<file path="src/rtl/up_down_cnt_pkg.sv">
// Shared width and count type for the up/down counter and anything that
// consumes its output.
package up_down_cnt_pkg;

    localparam int CNT_WIDTH = 4;

    typedef logic [CNT_WIDTH-1:0] cnt_t;

endpackage

</file>
<file path="src/rtl/up_down_cnt.sv">
// Wrapping binary up/down counter with enable and parallel load; the count
// output is a register with no combinational path from the inputs.
module up_down_cnt
    import up_down_cnt_pkg::*;
#(
    parameter int WIDTH = CNT_WIDTH
) (
    input  logic             clk,
    input  logic             rst,
    input  logic             en,
    input  logic             up,
    input  logic             load,
    input  logic [WIDTH-1:0] count_in,
    output logic [WIDTH-1:0] count
);

    logic [WIDTH-1:0] count_next;

    // Load beats counting; both directions wrap naturally at WIDTH bits.
    always_comb begin
        count_next = count;
        if (load) begin
            count_next = count_in;
        end else if (en) begin
            if (up) begin
                count_next = count + WIDTH'(1);
            end else begin
                count_next = count - WIDTH'(1);
            end
        end
    end

    always_ff @(posedge clk or negedge rst) begin
        if (!rst) begin
            count <= '0;
        end else begin
            count <= count_next;
        end
    end

endmodule

</file>
<file path="config.mk">
export PLATFORM = asap7
export DESIGN_NAME = up_down_cnt
export DESIGN_NICKNAME = d
export VERILOG_FILES = /design/src/rtl/up_down_cnt_pkg.sv /design/src/rtl/up_down_cnt.sv
export SDC_FILE = /design/constraint.sdc
export NUM_CORES = 1
export LEC_CHECK = 0
export BUFFER_PORTS_ARGS = -buffer_cell BUFx2_ASAP7_75t_R
export CAP_MARGIN = 0
export CORE_AREA = 1.2 1.2 5.3 5.5
export CORNER = TC
export CTS_CLUSTER_DIAMETER = 8
export CTS_CLUSTER_SIZE = 8
export DETAILED_ROUTE_END_ITERATION = 10
export DIE_AREA = 0 0 6.5 6.7
export GPL_TIMING_DRIVEN = 1
export SYNTH_ARGS = -nofsm -noshare
export SYNTH_HDL_FRONTEND = slang
export SYNTH_SLANG_ARGS = --single-unit
</file>
<file path="constraint.sdc">
# times in ps, capacitances in fF
create_clock -name clk -period 310 [get_ports clk]
set_input_delay 15.5 -clock clk [delete_from_list [all_inputs] [get_ports clk]]
set_output_delay 15.5 -clock clk [all_outputs]
set_load 0.5 [all_outputs]
</file>
==> flow_summary.ini, run 1 <==
[synth]
synthFlopType = DFFASRHQNx1
synth_most_common_cell = DFFASRHQNx1
synth_area_um2 = 4.18
netlist_instances = 31
yosys.area_share.adder = 0.0488
synthTopCellsByCount = DFFASRHQNx1, AND2x2, AO21x1, INVx2
ys_ff_latch = 4
synth_comb_area_leader = simple AND/OR/NAND/NOR gates
synth-xor-area-share = 0.118
yosys_warnings = 1
synth.area.top_cells = DFFASRHQNx1, AND2x2, AO21x1, FAx1, OR4x1
async_flop_share = 1.00
yosys.area_share.simple = 0.220
synth_seq_area_share = 0.362
yosysUniqueCellTypes = 19
synth_compound_area_frac = 0.160
yosysTopAreaCell = DFFASRHQNx1
netlist.area_leader.share = 0.362
avgSynthCellArea_um2 = 0.135

[routing]
wl_per_cell_um = 1.14
num_vias = 344
vias_per_cell = 4.25
wl_m4_um = 7
drc = 0
m2_length_um = 36
routed-wl-m3_um = 40
dr.pass1.iters = 2
wl_um = 92
antenna_left = 0
drt_iter0_drc = 4

[worst_setup_path]
critPathBufInv = 1
critPathCaptureType = flip-flop
crit_chain = INVx2 > FAx1 > XOR2x2 > AND2x2 > XNOR2x1 > AO21x1
criticalPathCategory = flip-flop to flip-flop
arrival_ps = 253
slowest_delay_ps = 71
crit_required_ps = 326
slowest_stage = DFFASRHQNx1
reg2reg_slack_ps = 73
cp-start-kind = flip-flop
critPathTopFamily = flip-flops
critPathMaxFanout = 3

[final_layout]
largest_register = count
finalNonFillerCells = 81
top_regs = count x4
final_util = 0.392
diodes = 0
num-nets-final = 63
drive_gt1_frac = 0.529
area_growth_pct = 53.7
largest_reg_flops = 4

[grt]
grt_pass1_wl_um = 154
grt_max_degree = 7
grt_pass1_vias = 368
grt_usage = 0.0287
overflow = 0

[floorplan]
io-pin-count = 13
rows = 15
core_area_um2 = 16.4
die_y_um = 6.70
die_x_um = 6.50
start_util = 0.255
design.die.area_um2 = 43.6

[timing]
tns_ps = 0
hold_ws_ps = 3.36
timing.final.hold_violations = 0
slew_headroom = 0.839
setup_viol = 0
rsz0062_at_grt = no
slew_viol_final = 0
period_share = 0.764
fin_skew_ps = 1.30
finalCriticalPeriod_ps = 237
worst_pin_slew_ps = 51.6
max_freq_mhz = 4220
setup_slack_ps = 73.3

[clocking]
cts.path.max_buffers = 2
clk_pin_slew_worst_paths_ps = 10
postCtsSetupRepairBufs = 0
clkLatencyLatePin_ps = 34
cts_sinks = 4
htreeDepth = 1
cts_root_buf = BUFx2
cts_tree = done
cts_inserted_buffers = 3

[power]
pwr-share-comb = 0.377
sw_frac_of_total = 0.323
powerDensity_mw_per_mm2 = 8410
p_clk_frac = 0.288
intPower_uw = 36.6
p_sw_uw = 17.4
seqPwrFrac = 0.335
p_leak_nw = 3.77
peakVddDrop_mv = 1.72

[flow_run]
drv_cap = 0

[placed_design]
place_inst = 76
place.gp.congestion = 0.445
io_buffers = 12
pre_cts_ws_ps = 72.6
hpwl_um = 78.2

[hold_path]
hp-class = input pin to flip-flop

[outcome]
status = completed
[final cells by class]
| class | count | area, µm² |
|---|---|---|
| Multi-Input combinational cell | 20 | 2.29 |
| Clock buffer | 3 | 0.219 |
| Fill cell | 103 | 9.97 |
| Sequential cell | 4 | 1.52 |
| Tie cell | 4 | 0.175 |
| Inverter | 6 | 0.335 |
| Timing Repair Buffer | 14 | 1.02 |
| Tap cell | 30 | 0.875 |
[stage by stage]
step / power (mW) / instance area [µm²]
floorplan: 0.0320 / 4.32
global placement: 0.0383 / 6.07
detailed placement: 0.0385 / 6.07
CTS: 0.0547 / 6.43
global route: 0.0569 / 6.43
finish: 0.0541 / 6.43
[cells in the final DEF (no fill, tap or decap), drive strengths merged, types with 2 or more instances in the layout]
cell	synthesis	layout
XNOR2	2	2
AO21	3	3
OR4	2	2
BUF	0	17
TIEHI	1	4
INV	6	6
NAND2	2	2
AND2	3	3
DFFASRHQN	4	4
[what timing repair did]
action | CTS | global route
endpoints found under the setup margin | 0 | 0
endpoints found under the hold margin | 4 | 0
gates resized for setup | 0 | 0
hold buffers | 2 | 0
[logic make-up after synthesis]
logic type	after synthesis
AND/OR/NAND/NOR	10
other	1
flip-flops	4
adder cells (fa/ha/maj)	1
XOR/XNOR	3
AO/OA/AOI/OAI	6
buffers and inverters	6
[path summary, 6_finish.rpt]
path | start | to | depth (start not counted)
min in group asynchronous | rst | count[3] | 3
max | count[0] | count[2] | 6
min reg2reg | count[3] | count[3] | 2
min | count_in[1] | count[1] | 2
max in group asynchronous | rst | count[0] | 3
max reg2reg | count[0] | count[2] | 6
[routing by layer]
layer / share of wire / vias up / global-route usage
M1: - / 134 / -
M2: 0.39 / 180 / 0.0608
M3: 0.43 / 22 / 0.0495
M4: 0.076 / 8 / 0.00776
M5: 0.087 / 0 / 0.0247
M6: 0 / 0 / 0
M7: 0 / - / 0
[power groups by stage]
| stage | clock network (mW) | logic (mW) | registers (mW) |
|---|---|---|---|
| 2_1_floorplan | 0 | 0.0140 | 0.0180 |
| 3_3_place_gp | 0 | 0.0200 | 0.0183 |
| 3_5_place_dp | 0 | 0.0201 | 0.0184 |
| 4_1_cts | 0.0158 | 0.0207 | 0.0181 |
| 5_1_grt | 0.0168 | 0.0219 | 0.0183 |
| 6_report | 0.0156 | 0.0204 | 0.0181 |
[worst reg2reg max path: cells and delay by family, from the launching register on]
kind / cells / stage delay [ps]
flip-flops: 1 / 71
AND/OR/NAND/NOR: 1 / 21
adder cells (fa/ha/maj): 1 / 24
buffers and inverters: 1 / 22
XOR/XNOR: 2 / 59
AO/OA/AOI/OAI: 1 / 22
No activity file was read; power rests on OpenSTA's default activity.
==> run 2: changes to the inputs <==
--- a/config.mk
+++ b/config.mk
@@ -5,6 +5,7 @@
 export SDC_FILE = /design/constraint.sdc
 export NUM_CORES = 1
 export LEC_CHECK = 0
+export ABC_AREA = 1
 export BUFFER_PORTS_ARGS = -buffer_cell BUFx2_ASAP7_75t_R
 export CAP_MARGIN = 0
 export CORE_AREA = 1.2 1.2 5.3 5.5
==> constraint.sdc (replaced) <==
# times in ps, capacitances in fF
create_clock -name clk -period 240 [get_ports clk]
set_input_delay 12 -clock clk [delete_from_list [all_inputs] [get_ports clk]]
set_output_delay 12 -clock clk [all_outputs]
set_load 0.5 [all_outputs]
==> run 2 against run 1 <==
Clock skew hardly changed. Fmax rose by 13%. Global-route usage increased by 0.45 points. Cell count grew 15%. Combinational power is 55% higher. Sequential cell count unchanged. Critical endpoint is now count[1].
==> flow_summary.ini, run 2 <==
[clocking]
htreeDepth = 1
cts_root_buf = BUFx2
clk_pin_slew_worst_paths_ps = 10
clkLatencyLatePin_ps = 34
cts_sinks = 4
post_cts_resized = 0
cts_tree = done
cts.path.max_buffers = 2
cts_inserted_buffers = 3

[final_layout]
drive_gt1_frac = 0.476
final_common_cell = BUFx2
largest_reg_flops = 4
diodes = 0
layout_common_cells = BUFx2, NOR2x1, NAND2x1
area_growth_pct = 47.3
num-nets-final = 75
largest_register = count
final_util = 0.468
top_regs = count x4
final_area_um2 = 7.67

[synth]
synthTopCellsByCount = NOR2x1, NAND2x1, DFFASRHQNx1
netlist.area_leader.share = 0.291
yosysTopAreaCell = DFFASRHQNx1
ys_ff_latch = 4
synthFlopType = DFFASRHQNx1
synth_seq_area_share = 0.291
synth_area_um2 = 5.21
yosys_warnings = 1
async_flop_share = 1.00
yosysUniqueCellTypes = 18
synth.area.top_cells = DFFASRHQNx1, NOR2x1, NAND2x1, NAND2x2, OAI21x1
synth_most_common_cell = NOR2x1
avgSynthCellArea_um2 = 0.130
netlist_instances = 40

[grt]
grt_pass1_wl_um = 168
grt_max_degree = 7
grt_pass1_vias = 432
overflow = 0
grt_usage = 0.0332

[timing]
rsz0062_at_grt = no
worst_pin_slew_ps = 66.3
slew_headroom = 0.793
period_share = 0.872
timing.final.hold_violations = 0
fin_skew_ps = 1.29
setup_slack_ps = 30.8
finalCriticalPeriod_ps = 209
slew_viol_final = 0
tns_ps = 0
setup_viol = 0
max_freq_mhz = 4780

[placed_design]
io_buffers = 12
place.gp.congestion = 0.453
place_area_um2 = 7.09
pre_cts_ws_ps = 32.6
hpwl_um = 80.1

[worst_setup_path]
crit_required_ps = 268
criticalPathCategory = flip-flop to flip-flop
cp-start-kind = flip-flop
arrival_ps = 237
critPathMaxFanout = 4
critPathCaptureType = flip-flop

[routing]
drc = 0
vias_per_cell = 4.22
m2_length_um = 33
num_vias = 392
dr.pass1.iters = 2
antenna_left = 0
wl_per_cell_um = 0.968
wl_m4_um = 14
drt_iter0_drc = 5
routed-wl-m3_um = 35
wl_um = 90

[floorplan]
io-pin-count = 13
design.die.area_um2 = 43.6
core_area_um2 = 16.4
rows = 15
die_y_um = 6.70
die_x_um = 6.50
start_util = 0.317

[power]
p_total_uw = 75.6
p_leak_nw = 4.62
powerDensity_mw_per_mm2 = 9860
peakVddDrop_mv = 1.67

[hold_path]
hp-class = input pin to flip-flop

[outcome]
status = completed

[flow_run]
drv_cap = 0
==> run 2: cell types whose count changed after synthesis, moves of 2 or more <==
cell,change
NOR2x1,+8
AND2x2,-3
NAND2x1,+3
NAND2x2,+3
AO21x1,-2
AOI22x1,+2
INVx2,-2
INVx4,+2
OAI21x1,+2
OR4x1,-2
==> run 2: routing by layer <==
metal / track usage / share of wire / vias to the layer above
M1: - / - / 162
M2: 0.0584 / 0.37 / 197
M3: 0.0534 / 0.39 / 25
M4: 0.0291 / 0.16 / 8
M5: 0.0267 / 0.056 / 0
M6: 0 / 0 / 0
M7: 0 / 0 / -
==> run 2: logic make-up after synthesis <==
logic type                 count (synthesis)  share of synthesized area
AOI/OAI and AO/OA                          8                      0.190
xor gates and xnor gates                   1                     0.0336
adders and majority gates                  1                     0.0392
buffers and inverters                      8                      0.104
DFF                                        4                      0.291
other                                      1                    0.00840
and+or+nand+nor                           17                      0.333
==> run 2: worst paths after layout <==
path,startpoint,end,slack [ps],depth (start not counted)
worst max-delay path,count[0],count[1],31,4
worst min-delay path,count_in[1],count[1],6,2
worst max register to register,count[0],count[1],31,4
worst min register to register,count[3],count[3],81,3
max in group asynchronous,rst,count[0],208,4
min in group asynchronous,rst,count[1],16,4
==> run 2: cell type report <==
class,count,area (µm²)
Fill cell,109,8.73
Sequential cell,4,1.52
Multi-Input combinational cell,27,3.11
Tap cell,30,0.875
Inverter,8,0.539
Clock buffer,3,0.219
Tie cell,4,0.175
Timing Repair Buffer,17,1.24
==> run 2: critical path, cell delays in order, from the launching register on <==
cell and delay (ps):
DFFASRHQNx1 76, INVx4 20, FAx1 51, NOR2x1 19, AO221x2 37
==> run 2: power by group <==
part / switching (mW) / internal [mW] / total (mW) / leakage, nW
logic: 0.0175 / 0.0142 / 0.0317 / 3.72
clock network: 0.00797 / 0.0126 / 0.0205 / 0.205
registers: 0.00405 / 0.0193 / 0.0233 / 0.697
total: 0.0295 / 0.0461 / 0.0756 / 4.62
==> run 2: metrics by stage <==
step / cells / hold WS (ps)
detailed placement: 85 / 7.19
CTS: 92 / 0.356
floorplan: 43 / -9.16
global route: 93 / 5.20
finish: 93 / 6.35
global placement: 85 / 7.38
==> run 2: what timing repair did <==
item | 4_1_cts | 5_1_grt
hold buffers | 4 | 1
setup buffers | 0 | 0
hold endpoints to repair | 6 | 1
==> run 3: changes to the inputs <==
--- a/config.mk
+++ b/config.mk
@@ -15,6 +15,7 @@
 export DETAILED_ROUTE_END_ITERATION = 10
 export DIE_AREA = 0 0 6.5 6.7
 export GPL_TIMING_DRIVEN = 1
+export HOLD_SLACK_MARGIN = 15.0
 export SYNTH_ARGS = -nofsm -noshare
 export SYNTH_HDL_FRONTEND = slang
 export SYNTH_SLANG_ARGS = --single-unit
==> run 3 against run 2 <==
Sequential power about the same. Critical path depth unchanged. Design area increased by 4.8%. Core utilization increased by 2.2 points. Sequential cell count unchanged. Largest cell class unchanged. Setup slack improved by 0.39 ps. Cell count increased by 5.4%. Register-to-register slack about the same. Critical endpoint unchanged. Largest power group unchanged. Non-clock buffer count increased by 5. Sequential share of layout area decreased by 0.90 points.
==> flow_summary.ini, run 3 (synthesized netlist as in run 2, its figures left out) <==
[outcome]
status = completed

[worst_setup_path]
rr_startpoint = count[0]
crit_start = count[0]
reg2reg_slack_ps = 31
crit_required_ps = 268
critPathCaptureType = flip-flop
cp-start-kind = flip-flop
criticalPathCategory = flip-flop to flip-flop
timing.rr.end = count[1]
critPathMaxFanout = 4
arrival_ps = 237
reg2reg_depth = 4

[routing]
m2_length_um = 35
drc = 0
routed-wl-m3_um = 41
wl_m4_um = 14
num_vias = 417
antenna_left = 0
vias_per_cell = 4.26
wl_per_cell_um = 0.959
drt_iter0_drc = 1
dr.pass1.iters = 2
wl_um = 94

[placed_design]
place_inst = 85
pre_cts_ws_ps = 32.6
io_buffers = 12
hpwl_um = 80.1
place.gp.congestion = 0.453

[floorplan]
rows = 15
core_area_um2 = 16.4
die_y_um = 6.70
design.die.area_um2 = 43.6
io-pin-count = 13
die_x_um = 6.50
start_util = 0.317

[final_layout]
final_util = 0.490
largest_register = count
drive_gt1_frac = 0.515
finalNonFillerCells = 98
largest_reg_flops = 4
layout_common_cells = BUFx2, NOR2x1, NAND2x1
top_regs = count x4
area_growth_pct = 54.3
diodes = 0
num-nets-final = 80
fill_cells = 107
final_common_cell = BUFx2

[clocking]
cts_inserted_buffers = 3
clk_pin_slew_worst_paths_ps = 10
cts.path.max_buffers = 2
cts_sinks = 4
clkLatencyLatePin_ps = 34
htreeDepth = 1
cts_tree = done
cts_root_buf = BUFx2

[timing]
timing.final.hold_violations = 0
fin_skew_ps = 1.31
setup_slack_ps = 31.2
slew_headroom = 0.793
setup_viol = 0
worst_pin_slew_ps = 66.4
tns_ps = 0
rsz0062_at_grt = no
slew_viol_final = 0
finalCriticalPeriod_ps = 209
max_freq_mhz = 4790
period_share = 0.870

[grt]
grt_max_degree = 7
grt_pass1_vias = 471
grt_pass1_wl_um = 181
grt_usage = 0.0351
overflow = 0

[power]
p_leak_nw = 4.99
p_total_uw = 78.0
powerDensity_mw_per_mm2 = 9710
peakVddDrop_mv = 1.68

[flow_run]
drv_cap = 0

[hold_path]
hp-class = input pin to asynchronous set/reset pin
## run 3: final cells by class
| type | count | area, µm² | area share |
|---|---|---|---|
| tie cells | 4 | 0.175 | 0.0218 |
| well taps | 30 | 0.875 | 0.109 |
| flip-flops and latches | 4 | 1.52 | 0.189 |
| multi-input cells | 27 | 3.11 | 0.387 |
| inverters | 8 | 0.539 | 0.0672 |
| clock buffers | 3 | 0.219 | 0.0272 |
| repair buffers | 22 | 1.60 | 0.200 |
## run 3: worst max-delay path by stage
stage                           to  slack, ps  cells after the start
after floorplan           count[1]         41                      4
after detailed placement  count[1]         33                      4
final                     count[1]         31                      4
after CTS                 count[1]         31                      4
after global placement    count[1]         34                      4
after global routing      count[1]         21                      4
## run 3: metrics by stage
step,area (µm²),hold WS (ps)
after floorplan,5.34,-9.16
after global placement,7.09,7.38
after CTS,8.03,15.7
final,8.03,16.1
after global routing,8.03,16.0
after detailed placement,7.09,7.19
## run 3: worst max-delay path: stages, from the launching register on
cell and delay (ps):
DFFASRHQNx1 76, INVx4 20, FAx1 51, NOR2x1 19, AO221x2 37
## run 3: repair_timing
item                                   4_1_cts  5_1_grt
setup buffers                                0        0
endpoints found under the hold margin        7        0
resized for setup                            0        0
hold buffers                                10        0
## run 3: metal layers
| layer | vias to the layer above | global-route usage | part of all wire |
|---|---|---|---|
| M5 | 0 | 0.0247 | 0.043 |
| M6 | 0 | 0 | 0 |
| M3 | 25 | 0.0625 | 0.44 |
| M4 | 8 | 0.0291 | 0.15 |
| M7 | - | 0 | 0 |
| M1 | 172 | - | - |
| M2 | 212 | 0.0592 | 0.37 |
## run 3: power by group
| part | total, mW | internal, mW | leakage, nW | switching, mW |
|---|---|---|---|---|
| Sequential | 0.0233 | 0.0193 | 0.697 | 0.00405 |
| Clock | 0.0205 | 0.0126 | 0.205 | 0.00795 |
| Combinational | 0.0342 | 0.0162 | 4.08 | 0.0180 |
